File: config.mk
export PLATFORM = ihp-sg13g2
export DESIGN_NAME = module_spi_slave_rx_tx_flat
export DESIGN_NICKNAME = d
export VERILOG_FILES = /design/src/rtl/module_spi_slave_rx_tx_if.sv /design/src/rtl/module_spi_slave_rx_tx.sv /design/src/flat_wrapper.sv
export SDC_FILE = /design/constraint.sdc
export NUM_CORES = 1
export LEC_CHECK = 0
export ABC_AREA = 1
export BUFFER_PORTS_ARGS = -buffer_cell sg13g2_buf_2
export CORE_UTILIZATION = 63
export CTS_BUF_LIST = sg13g2_buf_8
export CTS_CLUSTER_DIAMETER = 40
export CTS_CLUSTER_SIZE = 7
export DETAILED_ROUTE_END_ITERATION = 8
export PLACE_DENSITY = 0.93
export SYNTH_ARGS = -nofsm -noshare
export SYNTH_HDL_FRONTEND = slang
export SYNTH_SLANG_ARGS = --single-unit
File: constraint.sdc
create_clock -name clk_i -period 1.6 [get_ports clk_i]
set_clock_uncertainty 0.05 [all_clocks]
set_input_delay 0.08 -clock clk_i [delete_from_list [all_inputs] [get_ports clk_i]]
set_output_delay 0.08 -clock clk_i [all_outputs]
set_load 0.05 [all_outputs]
File: src/rtl/module_spi_slave_rx_tx_if.sv
// Pin and local-bus bundle for the SPI responder.
// The slave modport is the responder's view; master is the view of whoever drives the SPI pins and the TX/RX bus.
interface module_spi_slave_rx_tx_if #(
    parameter int DATA_W = 8
);
    // Handshakes: tx_wr_i is a one-cycle write strobe with no ready (a write while full overwrites);
    // rx_valid_o, tx_underrun_o and frame_err_o are one-cycle pulses with no backpressure.
    logic              sclk_i;
    logic              ss_i;
    logic              mosi_i;
    logic              miso_o;
    logic              miso_oe_o;
    logic [DATA_W-1:0] tx_data_i;
    logic              tx_wr_i;
    logic              tx_full_o;
    logic [DATA_W-1:0] rx_data_o;
    logic              rx_valid_o;
    logic              tx_underrun_o;
    logic              frame_err_o;
    logic              busy_o;

    modport slave (
        input  sclk_i, ss_i, mosi_i, tx_data_i, tx_wr_i,
        output miso_o, miso_oe_o, tx_full_o, rx_data_o, rx_valid_o,
               tx_underrun_o, frame_err_o, busy_o
    );

    modport master (
        output sclk_i, ss_i, mosi_i, tx_data_i, tx_wr_i,
        input  miso_o, miso_oe_o, tx_full_o, rx_data_o, rx_valid_o,
               tx_underrun_o, frame_err_o, busy_o
    );
endinterface

File: src/rtl/module_spi_slave_rx_tx.sv
// SPI mode-0 responder, MSB first, oversampling sclk/ss/mosi on the system clock.
// One-entry TX buffer feeds the shift register at each frame start; busy_o exposes the IDLE/ACTIVE state.
module module_spi_slave_rx_tx #(
    parameter int DATA_W      = 8,
    parameter int SYNC_STAGES = 2
) (
    input  logic                    clk_i,
    input  logic                    rst_i,
    module_spi_slave_rx_tx_if.slave spi
);

    localparam int CNT_W   = $clog2(DATA_W + 1);
    localparam int FLUSH_W = $clog2(SYNC_STAGES + 2);
    localparam logic [CNT_W-1:0]   CNT_FULL   = CNT_W'(DATA_W);
    localparam logic [CNT_W-1:0]   CNT_LAST   = CNT_W'(DATA_W - 1);
    localparam logic [FLUSH_W-1:0] FLUSH_DONE = FLUSH_W'(SYNC_STAGES + 1);

    typedef enum logic {
        IDLE   = 1'b0,
        ACTIVE = 1'b1
    } state_e;

    logic [SYNC_STAGES-1:0] sclk_sync_q, ss_sync_q, mosi_sync_q;
    logic                   sclk_prev_q, ss_prev_q;
    logic                   sclk_rise_q, sclk_fall_q, ss_rise_q, ss_fall_q;
    logic [FLUSH_W-1:0]     flush_q;
    logic                   armed_q;

    state_e                 state_q;
    logic [CNT_W-1:0]       bit_cnt_q;
    logic [DATA_W-2:0]      tx_sh_q;
    logic [DATA_W-2:0]      rx_sh_q;
    logic [DATA_W-1:0]      buf_q;
    logic                   buf_full_q;

    logic                   miso_q, miso_oe_q, busy_q;
    logic [DATA_W-1:0]      rx_data_q;
    logic                   rx_valid_q, underrun_q, frame_err_q;

    logic                   sclk_s, ss_s, mosi_s;
    logic                   start_frame, wrap_frame, load_tx;
    logic [DATA_W-1:0]      load_word_d;
    logic [DATA_W-1:0]      rx_word_d;

    always_comb begin
        sclk_s      = sclk_sync_q[SYNC_STAGES-1];
        ss_s        = ss_sync_q[SYNC_STAGES-1];
        mosi_s      = mosi_sync_q[SYNC_STAGES-1];
        start_frame = (state_q == IDLE) && ss_fall_q && armed_q;
        wrap_frame  = (state_q == ACTIVE) && !ss_rise_q && sclk_fall_q && (bit_cnt_q == CNT_FULL);
        load_tx     = start_frame || wrap_frame;
        load_word_d = buf_full_q ? buf_q : '0;
        rx_word_d   = {rx_sh_q, mosi_s};
    end

    always_ff @(posedge clk_i) begin
        if (!rst_i) begin
            sclk_sync_q <= '0;
            ss_sync_q   <= '1;
            mosi_sync_q <= '0;
            sclk_prev_q <= 1'b0;
            ss_prev_q   <= 1'b1;
            sclk_rise_q <= 1'b0;
            sclk_fall_q <= 1'b0;
            ss_rise_q   <= 1'b0;
            ss_fall_q   <= 1'b0;
            flush_q     <= '0;
            armed_q     <= 1'b0;
            state_q     <= IDLE;
            bit_cnt_q   <= '0;
            tx_sh_q     <= '0;
            rx_sh_q     <= '0;
            buf_q       <= '0;
            buf_full_q  <= 1'b0;
            miso_q      <= 1'b0;
            miso_oe_q   <= 1'b0;
            busy_q      <= 1'b0;
            rx_data_q   <= '0;
            rx_valid_q  <= 1'b0;
            underrun_q  <= 1'b0;
            frame_err_q <= 1'b0;
        end else begin
            sclk_sync_q <= {sclk_sync_q[SYNC_STAGES-2:0], spi.sclk_i};
            ss_sync_q   <= {ss_sync_q[SYNC_STAGES-2:0], spi.ss_i};
            mosi_sync_q <= {mosi_sync_q[SYNC_STAGES-2:0], spi.mosi_i};
            sclk_prev_q <= sclk_s;
            ss_prev_q   <= ss_s;
            sclk_rise_q <= sclk_s & ~sclk_prev_q;
            sclk_fall_q <= ~sclk_s & sclk_prev_q;
            ss_rise_q   <= ss_s & ~ss_prev_q;
            ss_fall_q   <= ~ss_s & ss_prev_q;

            // Frames only start once a genuine high level on ss has crossed the synchronizer
            // after reset, so a reset released mid-frame cannot fake an ss fall.
            if (flush_q != FLUSH_DONE) begin
                flush_q <= flush_q + FLUSH_W'(1);
            end else if (ss_s) begin
                armed_q <= 1'b1;
            end

            if (spi.tx_wr_i) begin
                buf_q      <= spi.tx_data_i;
                buf_full_q <= 1'b1;
            end else if (load_tx) begin
                buf_full_q <= 1'b0;
            end

            rx_valid_q  <= 1'b0;
            underrun_q  <= 1'b0;
            frame_err_q <= 1'b0;

            case (state_q)
                IDLE: begin
                    miso_q    <= 1'b0;
                    miso_oe_q <= 1'b0;
                    busy_q    <= 1'b0;
                    if (start_frame) begin
                        state_q    <= ACTIVE;
                        tx_sh_q    <= load_word_d[DATA_W-2:0];
                        miso_q     <= load_word_d[DATA_W-1];
                        miso_oe_q  <= 1'b1;
                        busy_q     <= 1'b1;
                        bit_cnt_q  <= '0;
                        underrun_q <= !buf_full_q;
                    end
                end
                ACTIVE: begin
                    if (ss_rise_q) begin
                        state_q   <= IDLE;
                        miso_q    <= 1'b0;
                        miso_oe_q <= 1'b0;
                        busy_q    <= 1'b0;
                        bit_cnt_q <= '0;
                        // A last bit landing together with ss rise still completes the word.
                        if (sclk_rise_q && bit_cnt_q == CNT_LAST) begin
                            rx_data_q  <= rx_word_d;
                            rx_valid_q <= 1'b1;
                        end else if (bit_cnt_q != '0 && bit_cnt_q != CNT_FULL) begin
                            frame_err_q <= 1'b1;
                        end
                    end else if (sclk_rise_q) begin
                        if (bit_cnt_q != CNT_FULL) begin
                            rx_sh_q   <= rx_word_d[DATA_W-2:0];
                            bit_cnt_q <= bit_cnt_q + CNT_W'(1);
                            if (bit_cnt_q == CNT_LAST) begin
                                rx_data_q  <= rx_word_d;
                                rx_valid_q <= 1'b1;
                            end
                        end
                    end else if (sclk_fall_q) begin
                        if (wrap_frame) begin
                            tx_sh_q    <= load_word_d[DATA_W-2:0];
                            miso_q     <= load_word_d[DATA_W-1];
                            bit_cnt_q  <= '0;
                            underrun_q <= !buf_full_q;
                        end else if (bit_cnt_q != '0) begin
                            miso_q  <= tx_sh_q[DATA_W-2];
                            tx_sh_q <= {tx_sh_q[DATA_W-3:0], 1'b0};
                        end
                    end
                end
                default: state_q <= IDLE;
            endcase
        end
    end

    assign spi.miso_o        = miso_q;
    assign spi.miso_oe_o     = miso_oe_q;
    assign spi.tx_full_o     = buf_full_q;
    assign spi.rx_data_o     = rx_data_q;
    assign spi.rx_valid_o    = rx_valid_q;
    assign spi.tx_underrun_o = underrun_q;
    assign spi.frame_err_o   = frame_err_q;
    assign spi.busy_o        = busy_q;

endmodule
File: src/flat_wrapper.sv
// flat-port wrapper written by rule: the top's interface ports become plain ports
module module_spi_slave_rx_tx_flat 
#(
    parameter int DATA_W      = 8,
    parameter int SYNC_STAGES = 2
)
  (clk_i, rst_i, spi_sclk_i, spi_ss_i, spi_mosi_i, spi_tx_data_i, spi_tx_wr_i, spi_miso_o, spi_miso_oe_o, spi_tx_full_o, spi_rx_data_o, spi_rx_valid_o, spi_tx_underrun_o, spi_frame_err_o, spi_busy_o);
  module_spi_slave_rx_tx_if #(.DATA_W(DATA_W)) spi_i ();
  input  logic clk_i;
  input  logic rst_i;
  input wire logic [$bits(spi_i.sclk_i)-1:0] spi_sclk_i;
  input wire logic [$bits(spi_i.ss_i)-1:0] spi_ss_i;
  input wire logic [$bits(spi_i.mosi_i)-1:0] spi_mosi_i;
  input wire logic [$bits(spi_i.tx_data_i)-1:0] spi_tx_data_i;
  input wire logic [$bits(spi_i.tx_wr_i)-1:0] spi_tx_wr_i;
  output wire logic [$bits(spi_i.miso_o)-1:0] spi_miso_o;
  output wire logic [$bits(spi_i.miso_oe_o)-1:0] spi_miso_oe_o;
  output wire logic [$bits(spi_i.tx_full_o)-1:0] spi_tx_full_o;
  output wire logic [$bits(spi_i.rx_data_o)-1:0] spi_rx_data_o;
  output wire logic [$bits(spi_i.rx_valid_o)-1:0] spi_rx_valid_o;
  output wire logic [$bits(spi_i.tx_underrun_o)-1:0] spi_tx_underrun_o;
  output wire logic [$bits(spi_i.frame_err_o)-1:0] spi_frame_err_o;
  output wire logic [$bits(spi_i.busy_o)-1:0] spi_busy_o;
  assign spi_i.sclk_i = spi_sclk_i;
  assign spi_i.ss_i = spi_ss_i;
  assign spi_i.mosi_i = spi_mosi_i;
  assign spi_i.tx_data_i = spi_tx_data_i;
  assign spi_i.tx_wr_i = spi_tx_wr_i;
  assign spi_miso_o = spi_i.miso_o;
  assign spi_miso_oe_o = spi_i.miso_oe_o;
  assign spi_tx_full_o = spi_i.tx_full_o;
  assign spi_rx_data_o = spi_i.rx_data_o;
  assign spi_rx_valid_o = spi_i.rx_valid_o;
  assign spi_tx_underrun_o = spi_i.tx_underrun_o;
  assign spi_frame_err_o = spi_i.frame_err_o;
  assign spi_busy_o = spi_i.busy_o;
  module_spi_slave_rx_tx #(.DATA_W(DATA_W), .SYNC_STAGES(SYNC_STAGES)) u_core (.clk_i(clk_i), .rst_i(rst_i), .spi(spi_i));
endmodule
Word level (Yosys, flattened, before mapping)
Cells that the tools add are included.
- flip-flop bits (word level): 56
- logic and storage cells: 123
- bits of input ports: 14
- output and inout port bits: 15
- eq/ne operators: 17
- reductions and logical operators: 23
- bitwise operators: 12
- add/subtract/negate cells: 2
- multiplexer cells: 46
- operators with widths (cell ; count):
    8-bit 2-to-1 mux ; 6
    7-bit 2-to-1 mux ; 6
    4-bit 2-to-1 mux ; 6
    1-bit 2-to-1 mux ; 22
    7-bit one-hot mux with 2 select lines ; 1
    5-bit AND reduction ; 2
    2-bit inequality test (second input constant) ; 4
    4-bit inequality test (second input constant) ; 2
    1-bit inverter ; 8
    1-bit one-hot mux with 2 select lines ; 4
    4-bit one-hot mux with 2 select lines ; 1
    4-bit AND reduction ; 2
    2-bit nonzero test ; 4
    1-bit logical AND ; 7
    2-bit by 1-bit inequality test with 1-bit output (second input constant) ; 3
    3-bit inequality test (second input constant) ; 2
    4-bit by 1-bit adder with 4-bit output (second input constant) ; 1
    1-bit bitwise AND ; 4
    4-bit by 3-bit == test with 1-bit output (second input constant) ; 1
    4-bit == test (second input constant) ; 1
    4-bit by 1-bit inequality test with 1-bit output (second input constant) ; 1
    4-bit by 2-bit inequality test with 1-bit output (second input constant) ; 1
    4-bit by 3-bit inequality test with 1-bit output (second input constant) ; 1
    2-bit AND reduction ; 2
    other kinds (7) ; 8

Longest topological paths before layout
Gate-level depths: netlist of run 1.
- word-level depth: 9
- depth in mapped cells: 11
- depth with buffers taken out: 11

Least setup slack after synthesis of run 1
No wires, ideal clock.
- path type: flip-flop to flip-flop
- start: register u_core.state_q
- end: register u_core.tx_sh_q[1]
- required time: 1.426 ns
- library setup time: 0.124 ns
- data arrival time: 0.903 ns
- cell stages (with the launch flop): 8
- setup slack: 0.524 ns
- buffers on the path: 0
- clock period less this slack: 1.076 ns
- path through: dfrbpq_1 -> inv_4 -> nor2_2 -> nand4_1 -> nand2_2 -> and2_2 -> nand2_1 -> a21oi_1
- word-level cells in the longest chain between the ends: 8
- elaborated cells between the ends (all ways): 17
- classes of those cells: eq/ne (5); mux (5); bitwise (1); reduce/logical (6)
- RTL lines (what ; line ; source):
    from (decl) ; module_spi_slave_rx_tx.sv:29 ; state_e state_q;
    from (signal assigned) ; module_spi_slave_rx_tx.sv:69 ; state_q <= IDLE;
    from (signal assigned) ; module_spi_slave_rx_tx.sv:118 ; state_q <= ACTIVE;
    from (signal assigned) ; module_spi_slave_rx_tx.sv:129 ; state_q <= IDLE;
    1-bit logical AND (3 in a row) ; module_spi_slave_rx_tx.sv:50 ; wrap_frame = (state_q == ACTIVE) && !ss_rise_q && sclk_fall_q && (bit_cnt_q == CNT_FULL);
    7-bit 2-to-1 mux ; module_spi_slave_rx_tx.sv:151 ; if (wrap_frame) begin
    7-bit 2-to-1 mux ; module_spi_slave_rx_tx.sv:150 ; end else if (sclk_fall_q) begin
    7-bit 2-to-1 mux ; module_spi_slave_rx_tx.sv:141 ; end else if (sclk_rise_q) begin
    7-bit 2-to-1 mux ; module_spi_slave_rx_tx.sv:128 ; if (ss_rise_q) begin
    7-bit one-hot mux with 2 select lines ; module_spi_slave_rx_tx.sv:112 ; case (state_q)
    to (signal assigned) ; module_spi_slave_rx_tx.sv:119 ; tx_sh_q <= load_word_d[DATA_W-2:0];
    to (signal assigned) ; module_spi_slave_rx_tx.sv:152 ; tx_sh_q <= load_word_d[DATA_W-2:0];
    to (signal assigned) ; module_spi_slave_rx_tx.sv:158 ; tx_sh_q <= {tx_sh_q[DATA_W-3:0], 1'b0};
    to (decl) ; module_spi_slave_rx_tx.sv:31 ; logic [DATA_W-2:0] tx_sh_q;
Parallel ways exist; a longest one is shown, timed or not. The select of a mux whose other input is x is not followed.
A chain may end at the register's enable or synchronous reset.

Final worst setup path of run 1
- start: register u_core.bit_cnt_q[0]
- end: register u_core.rx_data_q[3] (netlist: u_core.spi.rx_data_o[3])
- word-level cells in the longest chain between the ends: 4
- elaborated cells between the ends (all ways): 7
- classes of those cells: eq/ne (3); reduce/logical (4)
- RTL lines (what ; line ; source):
    from (decl) ; module_spi_slave_rx_tx.sv:30 ; logic [CNT_W-1:0] bit_cnt_q;
    from (signal assigned) ; module_spi_slave_rx_tx.sv:144 ; bit_cnt_q <= bit_cnt_q + CNT_W'(1);
    4-bit by 3-bit == test with 1-bit output ; module_spi_slave_rx_tx.sv:135, module_spi_slave_rx_tx.sv:145 ;
    1-bit logical AND ; module_spi_slave_rx_tx.sv:135 ; if (sclk_rise_q && bit_cnt_q == CNT_LAST) begin
    2-bit inequality test (no line) ; -- ;
    5-bit AND reduction (no line) * ; -- ;
    to (signal assigned) ; module_spi_slave_rx_tx.sv:136 ; rx_data_q <= rx_word_d;
    to (signal assigned) ; module_spi_slave_rx_tx.sv:146 ; rx_data_q <= rx_word_d;
    to (decl) ; module_spi_slave_rx_tx.sv:37 ; logic [DATA_W-1:0] rx_data_q;
Mark *: on every way between the ends. The rest lies on a longest branch, timed or not.

==> results.md, run 1 <==
* Post-DR wirelength/cell at roughly 19 um
* Max Fclk at 0.7365 GHz
* Area share of the largest cell type after synthesis at 62.04%
* Measured slew at the worst slew-check pin at 0.2134 ns
* Synth Flop Type: dfrbpq_1
* Fillers at 256
* GP Congestion at 0.4890
* Area of the multi-input gates at approximately 1300 sq um
* Worst EP arrival at between 1 and 1.5 ns
* Leading area contributor after synthesis: dfrbpq_1
* Status: completed
* Clock Sinks at 56
* Total GRT Usage at 7.327%
* Nets at 377
* First-pass GRT wire length at 11.48 mm
* Commonest cells post-synth: 56 x dfrbpq_1, 42 x a21oi_1, 42 x inv_1
* Final setup fails at 0
* CP cell instances: nand2_2, nor2_1, nand2_1, nor2_1, nand2_2, buf_1, buf_1, a21oi_1
* Vias in the first global route at 1,947
* Top post-synthesis cells by area: dfrbpq_1 62%, a21oi_1 8.6%, o21ai_1 6.4%
* DR vias/cell at 5.341
* Grt total ovfl at 0
* DP HPWL at 5.229 mm
* Rel. slew slack at 91.49%
* Die W at 118.8 um
* Num CTS Buffers at 9
* Die area at between 10,000 and 15,000 sq um
* Cells after Synth at about 260
* Proportion of layout cells with a drive suffix above 1 at 13.30%
* Remaining antenna violation count after routing at 0
* Post-Syn Area at 4422 sq um
* Max clock buf depth at 2
* Ant. Diodes at 0
* Final hold violation count at 0
* Total Wirelength at 6.862 mm
* CP max FO at 7
* Hold Path Class: in -> reg
* CP Launch Type: flip-flop
* Critical path required time at 1.59 ns
* RSZ-0062 raised after global routing: false
* Antenna violations before repair at 0
* WS Path Type: reg -> reg
* Most instantiated library cell after synthesis: dfrbpq_1
* Leakage at around 0.11 uW
* Final period utilization at 84.86%
* Max Slew Vio Count at 0
* IO Pins at 29
* Kind of end point of the critical path: flip-flop
* Simple-Gate Fraction of Synth Area at 14.32%
* #FFs+latches synth at 56
* Max stage delay on crit path at ~0.24 ns
* Pin count of the biggest net entering global routing at 9
* Area grow syn2layout at 21.17%
* Fin util at 81.28%
* H-tree levels at 3
* Period minus WS final at 1.358 ns
* Core ar. at 6592 sq um
* Max_cap viols at 0
* Avg Cell Area, Syn at roughly 17 sq um
* Max-fanout violation count at 0
* Die Ht at 118.8 um
* CTS tree: done
* Clock transition at the registers of the reported paths at ~0.03 ns
* N_taps at 0
* Compound-cell area share of the yosys netlist at 15.76%
* Detailed-route via count at 1,928
* Mux contribution to synthesized area at 0%
* Port Buffer Count at 28
* DRC violation count after routing at 0
* Seq/Total Area, Yosys at 62.04%
* Clock Latency Late Sink at approximately 0.17 ns
* Power Total at 2732 uW
* Ys Warns at 1
* P per Cell Area at a little over 500 nW/um^2
* Sequential Area at 2743 sq um
* CP max stage cell: dfrbpq_1
* CTS root buffer: buf_8
* Max VDD drop at 3.284 mV
* Initial Utilization at 67.08%
* Main combinational cell family by area after synthesis: compound AO/OA/AOI/OAI gates
* Detailed Route Iter0 Violations at 123
* DR pass1 iterations at 4
* Setup TNS at 0 ns
* Row count at 21
* Post-synthesis xor/xnor area fraction at 0.3283%
* Synth cell types at 26
==> sequential cells by signal, summed over array words and instances (netlist names) <==
name,cells
u_core.spi.rx_valid_o,1
u_core.state_q,1
u_core.sclk_rise_q,1
u_core.spi.tx_full_o,1
u_core.ss_sync_q,2
u_core.spi.miso_oe_o,1
u_core.bit_cnt_q,4
u_core.ss_fall_q,1
u_core.spi.tx_underrun_o,1
u_core.sclk_fall_q,1
u_core.mosi_sync_q,2
u_core.ss_rise_q,1
u_core.flush_q,2
u_core.rx_sh_q,7
u_core.sclk_sync_q,2
u_core.ss_prev_q,1
u_core.sclk_prev_q,1
u_core.spi.frame_err_o,1
u_core.armed_q,1
u_core.buf_q,8
u_core.spi.miso_o,1
u_core.tx_sh_q,7
u_core.spi.rx_data_o,8
==> stage by stage <==
stage	std cells	instance area, sq um	hold WS [ns]	setup WS [ns]
after floorplan	317	4821	0.1131	0.5236
after global placement	349	5097	0.1790	0.3683
after detailed placement	349	5097	0.1813	0.3037
after CTS	361	5358	0.01760	0.2526
after global routing	361	5358	0.01954	0.08101
final	361	5358	0.02493	0.2422
==> cell families (layout without fill, tap and decap cells) <==
group / after synthesis / after routing
AOI/OAI and AO/OA: 76 / 76
and+or+nand+nor: 74 / 74
DFF: 56 / 56
buffers and inverters: 54 / 98
other: 1 / 56
xor gates and xnor gates: 1 / 1
==> final timing paths <==
| path | from | endpoint | slack [ns] | cells past startpoint |
|---|---|---|---|---|
| max | u_core.bit_cnt_q[0]$_SDFFE_PN0P_ | u_core.spi.rx_data_o[3]$_SDFFE_PN0P_ | 0.24 | 8 |
| min | spi_tx_data_i[1] | u_core.buf_q[1]$_SDFFE_PN0P_ | 0.02 | 3 |
| max reg2reg | u_core.bit_cnt_q[0]$_SDFFE_PN0P_ | u_core.spi.rx_data_o[3]$_SDFFE_PN0P_ | 0.24 | 8 |
| min reg2reg | u_core.sclk_prev_q$_SDFF_PN0_ | u_core.sclk_rise_q$_SDFF_PN0_ | 0.20 | 1 |
==> layout by cell type, fill, tap and decap left out, types with 2 or more instances in the layout <==
| cell | count |
|---|---|
| dfrbpq_1 | 56 |
| tiehi | 56 |
| inv_1 | 42 |
| a21oi_1 | 42 |
| o21ai_1 | 31 |
| buf_2 | 28 |
| nand2_1 | 24 |
| nor2_1 | 15 |
| buf_1 | 14 |
| buf_8 | 9 |
| nand3_1 | 8 |
| nor2b_1 | 7 |
| nand2_2 | 5 |
| nand4_1 | 3 |
| nor3_1 | 3 |
| dlygate4sd3_1 | 3 |
| nor2_2 | 2 |
| a22oi_1 | 2 |
| nand2b_1 | 2 |
==> cell type report <==
class / count / area share (%)
Multi-Input combinational cell: 151 / 25.09
Sequential cell: 56 / 51.20
Timing Repair Buffer: 45 / 7.552
Tie cell: 56 / 7.586
Clock buffer: 9 / 3.962
Inverter: 44 / 4.605
==> worst max-delay path, delay by kind of cell, from the launching register on <==
family | cells | cell delay, ns
compound gates | 1 | 0.10
flops | 1 | 0.24
simple gates | 5 | 0.51
buf+inv | 2 | 0.32
==> timing repair <==
item / 4_1_cts / 5_1_grt
hold buffers: 3 / 0
gates resized for setup: 0 / 0
endpoints found under the setup margin: 0 / 0
endpoints found under the hold margin: 3 / 0
setup buffers: 0 / 0
==> layer usage <==
metal	GRT usage, %	routed length (um)	vias up
Metal1	-	-	1037
Metal2	20.22	3858	822
Metal3	10.10	2616	69
Metal4	0.3033	387	0
Metal5	0	0	-
==> report_power, final <==
part	switching, uW	internal (uW)	total [uW]
clock network	296	413	710
registers	12.7	1920	1930
logic	57.3	30.4	87.8
total	366	2370	2730
Note: power is estimated with default switching activity, not from simulation.
==> run 2, diff against run 1 <==
Settings changed: CORE_UTILIZATION 63 to 53, PLACE_DENSITY 0.93 to 0.83.
Clock period 1.6 ns to 1.17 ns, I/O delays scaled along.
==> results.md, run 2 (synthesis results as in run 1) <==
* Status: completed
* Detailed Route Iter0 Violations at between 100 and 150
* Worst hold stages at 3
* DR vias/cell at 5.203
* Vias in the first global route at 2,022
* Setup TNS at 0 ns
* Period minus WS final at 1.130 ns
* Final Hold Slack at 0.008454 ns
* Pin count of the biggest net entering global routing at 9
* Die Ht at ~130 um
* Worst EP arrival at between 1 and 1.5 ns
* P per Cell Area at 671.7 nW/um^2
* Row count at 23
* Hold path startpoint: spi_tx_data_i[0]
* Setup WS post-layout at 0.03988 ns
* Hold Path Class: in -> reg
* CP max FO at 6
* Nets at 400
* Final hold violation count at 0
* Ant. Diodes at 0
* Die W at 126.3 um
* Rel. slew slack at 92.76%
* Setup slack, reg-to-reg at 0.04 ns
* First-pass GRT wire length at 11.69 mm
* Initial Utilization at 56.06%
* Port Buffer Count at 28
* Fin util at 71.18%
* Critical path required time at approximately 1.2 ns
* CTS tree: done
* Core ar. at 7887 sq um
* H-tree levels at 3
* Clock Sinks at 56
* Remaining antenna violation count after routing at 0
* Hold Path Sink: u_core.buf_q[0]$_SDFFE_PN0P_
* Final setup fails at 0
* Worst r2r dst: u_core.tx_sh_q[5]$_SDFFE_PN0P_
* Max Slew Vio Count at 0
* Max clock buf depth at 2
* DR pass1 iterations at 4
* Placement Setup Slack at -0.03575 ns
* CTS root buffer: buf_8
* Proportion of layout cells with a drive suffix above 1 at 16.15%
* Crit. Startpoint: u_core.bit_cnt_q[1]$_SDFFE_PN0P_
* Num CTS Buffers at 9
* Most common cell after layout, fill and taps aside: tiehi
* CP Launch Type: flip-flop
* Area grow syn2layout at 26.96%
* N_taps at 0
* Clock transition at the registers of the reported paths at 0.03 ns
* Kind of end point of the critical path: flip-flop
* Detailed-route via count at 1,998
* Final period utilization at 96.59%
* Post-DR wirelength/cell at ~19 um
* Max_cap viols at 0
* Antenna violations before repair at 0
* R2R cell count at 6
* Max Fclk at between 0.8 and 0.9 GHz
* Max-fanout violation count at 0
* DRC violation count after routing at 0
* Total GRT Usage at under 10%
* GP Congestion at 0.4555
* Measured slew at the worst slew-check pin at between 0.15 and 0.2 ns
* Total Wirelength at 7.163 mm
* Reg2Reg Launch Point: u_core.bit_cnt_q[1]$_SDFFE_PN0P_
* Max VDD drop at between 8 and 9 mV
* Grt total ovfl at 0
* WS Path Type: reg -> reg
* DP HPWL at between 5 and 6 mm
* IO Pins at 29
* Commonest cells after routing, fill and taps aside: 56 x tiehi, 52 x dfrbpq_1, 42 x a21oi_1
* Clock Latency Late Sink at 0.17 ns
* Die area at 15,960 sq um
* Fillers at 371
* Power Total at 3771 uW
* Leakage at 0.1715 uW
[run 2: cell type report]
class,instances,area [sq um],area share [%]
tie,56,406.4,7.240
sequential,56,2751,49.00
clock buffer,9,212.3,3.782
inverter,44,248.6,4.428
multi-input combinational,151,1359,24.21
timing repair buffer,68,636.9,11.34
[run 2: what timing repair did]
action	in CTS	in global routing
hold endpoints to repair	8	0
pin swaps	0	4
resized for setup	2	11
setup endpoints to repair	8	21
setup buffers	0	14
hold buffers	8	0
[run 2: report_power, final]
group / internal [uW] / total [uW] / switching (uW)
logic: 51.6 / 132 / 80.5
registers: 2630 / 2640 / 16.7
clock network: 566 / 994 / 428
[run 2: worst max-delay path by stage]
stage | to | slack, ns | cells past startpoint
after floorplan | u_core.tx_sh_q[1]$_SDFFE_PN0P_ | 0.09 | 7
after global placement | u_core.spi.rx_data_o[0]$_SDFFE_PN0P_ | 0.006 | 8
after detailed placement | u_core.spi.rx_data_o[0]$_SDFFE_PN0P_ | -0.04 | 8
after CTS | u_core.tx_sh_q[5]$_SDFFE_PN0P_ | 0.02 | 6
after global routing | u_core.tx_sh_q[5]$_SDFFE_PN0P_ | -0.01 | 6
final | u_core.tx_sh_q[5]$_SDFFE_PN0P_ | 0.04 | 6
[run 2: layer usage]
layer   vias to the layer above  GRT usage, %  routed length [um]
Metal5                        -             0                   6
Metal4                        2             0                 165
Metal3                       35         9.527                2773
Metal2                      873         17.40                4218
Metal1                     1088             -                   -
[run 2: per-stage QoR]
step | cells | area (sq um)
detailed placement | 353 | 5131
finish | 384 | 5614
global placement | 353 | 5131
CTS | 370 | 5479
global route | 384 | 5614
floorplan | 317 | 4821
[run 2: worst max-delay path, stage by stage, from the launching register on]
cell and delay [ns]:
dfrbpq_2 0.20, nor3_2 0.16, nand4_1 0.20, nand2_2 0.09, and2_2 0.14, nand2_1 0.07, a21oi_1 0.08
==> run 3, diff against run 2 <==
==> constraint.sdc (replaced) <==
create_clock -name clk_i -period 1.17 [get_ports clk_i]
set_clock_uncertainty 0.05 [all_clocks]
set_input_delay 0.351 -clock clk_i [delete_from_list [all_inputs] [get_ports clk_i]]
set_output_delay 0.351 -clock clk_i [all_outputs]
set_load 0.05 [all_outputs]
==> results.md, run 3 (synthesis results as in run 1) <==
* Max clock buf depth at 2
* Total Wirelength at 6.816 mm
* Rel. slew slack at between 90% and 100%
* Final period utilization at approximately 94%
* Detailed Route Iter0 Violations at 130
* Nets at roughly 390
* Inst Count DP at 354
* P per Cell Area at between 600 and 700 nW/um^2
* Final hold violation count at 0
* CP max stage cell: dfrbpq_1
* WS Path Type: reg -> reg
* Core ar. at 7887 sq um
* Die W at 126.3 um
* Max Fclk at 0.9078 GHz
* DR pass1 iterations at 4
* DR vias/cell at 5.222
* Kind of end point of the critical path: flip-flop
* Vias in the first global route at approximately 2,000
* Port Buffer Count at 28
* Ant. Diodes at 0
* Most common cell after layout, fill and taps aside: tiehi
* Layer with the highest usage: Metal2
* Hold Path Class: reg -> reg
* IO Pins at 29
* Pin count of the biggest net entering global routing at 9
* Max_cap viols at 0
* Measured slew at the worst slew-check pin at ~0.15 ns
* Period minus WS final at 1.102 ns
* Proportion of layout cells with a drive suffix above 1 at 17.34%
* Grt Metal2 use at 16.92%
* First-pass GRT wire length at approximately 12 mm
* GP Congestion at 0.4678
* Max VDD drop at approximately 5.2 mV
* CTS root buffer: buf_8
* Initial Utilization at 56.06%
* Post-DR wirelength/cell at ~18 um
* Grt Metal3 use at 9.459%
* Finished Layout Cells at roughly 370
* Area after DPL at between 5000 and 6000 sq um
* Clock Latency Late Sink at 0.17 ns
* Status: completed
* N_taps at 0
* CTS tree: done
* Final setup fails at 0
* CP cell instances: inv_1, nor2_1, nand2_1, nor2_2, nand2_2, buf_4, o21ai_1, a21oi_1
* Clock Sinks at 56
* Critical path required time at 1.17 ns
* CP Launch Type: flip-flop
* Setup TNS at 0 ns
* Row count at 23
* DP HPWL at 5.095 mm
* Clock transition at the registers of the reported paths at 0.03 ns
* Power Total at 3754 uW
* Remaining antenna violation count after routing at 0
* Max Slew Vio Count at 0
* Fillers at 371
* Die Ht at 126.3 um
* Max-fanout violation count at 0
* DRC violation count after routing at 0
* Commonest cells after routing, fill and taps aside: 56 x tiehi, 53 x dfrbpq_1, 42 x a21oi_1
* Die area at ~16,000 sq um
* Cell area after layout at 5432 sq um
* Grt total ovfl at 0
* H-tree levels at 3
* Leakage at around 0.18 uW
* Worst EP arrival at 1.10 ns
* Num CTS Buffers at 9
* Metal4 Use GR at 0.08937%
* Antenna violations before repair at 0
* Total GRT Usage at under 10%
* Area grow syn2layout at 22.86%
* Final Hold Slack at 0.1966 ns
* CP max FO at 8
* Detailed-route via count at between 1,500 and 2,000
* Max stage delay on crit path at 0.22 ns
[run 3: cell count changes in the layout (fill, tap and decap cells not counted), moves of 2 or more]
cell / change
buf_1: -10
inv_1: -2
buf_2: +3
inv_2: +2
dlygate4sd3_1: -8
[run 3: stage by stage]
step                      util, %  setup slack (ns)
after CTS                   67.95           0.03240
final                       68.88           0.06840
after global placement      65.22           0.02794
after detailed placement    65.22         -0.002095
after global routing        68.88          -0.03230
after floorplan                 -           0.09362
[run 3: routing by layer]
metal	share of wire, %	routed length [um]	vias up
Metal1	-	-	1051
Metal2	56	3817	829
Metal3	40	2752	47
Metal4	3.6	246	0
Metal5	0	0	-
[run 3: area by class of cell]
| cell class | count | area, sq um | area share (%) |
|---|---|---|---|
| multi-input cells | 151 | 1352 | 24.88 |
| flip-flops and latches | 56 | 2749 | 50.60 |
| clock buffers | 9 | 212.3 | 3.908 |
| tie cells | 56 | 406.4 | 7.482 |
| inverters | 44 | 252.2 | 4.643 |
| repair buffers | 53 | 460.9 | 8.484 |
[run 3: repair_timing]
action | CTS | global route
cloned | 0 | 0
hold buffers | 0 | 0
endpoints found under the setup margin | 3 | 23
resized for setup | 1 | 11
setup buffers | 0 | 6
pin swaps | 0 | 4
[run 3: critical path, delay by kind of cell, from the launching register on]
kind	cells	cell delay [ns]
flops	1	0.22
compound gates	2	0.15
buf+inv	2	0.20
simple gates	4	0.36
[run 3: path summary, 6_finish.rpt]
| path | start | end | slack [ns] | cells past startpoint |
|---|---|---|---|---|
| worst max register to register | u_core.bit_cnt_q[2]$_SDFFE_PN0P_ | u_core.spi.rx_data_o[2]$_SDFFE_PN0P_ | 0.07 | 8 |
| worst min register to register | u_core.sclk_prev_q$_SDFF_PN0_ | u_core.sclk_rise_q$_SDFF_PN0_ | 0.20 | 1 |
| worst max-delay path | u_core.bit_cnt_q[2]$_SDFFE_PN0P_ | u_core.spi.rx_data_o[2]$_SDFFE_PN0P_ | 0.07 | 8 |
| worst min-delay path | u_core.sclk_prev_q$_SDFF_PN0_ | u_core.sclk_rise_q$_SDFF_PN0_ | 0.20 | 1 |
[run 3: power by group]
| part | internal [uW] | switching, uW |
|---|---|---|
| Clock | 566 | 427 |
| Sequential | 2630 | 16.9 |
| Combinational | 38.7 | 77.3 |
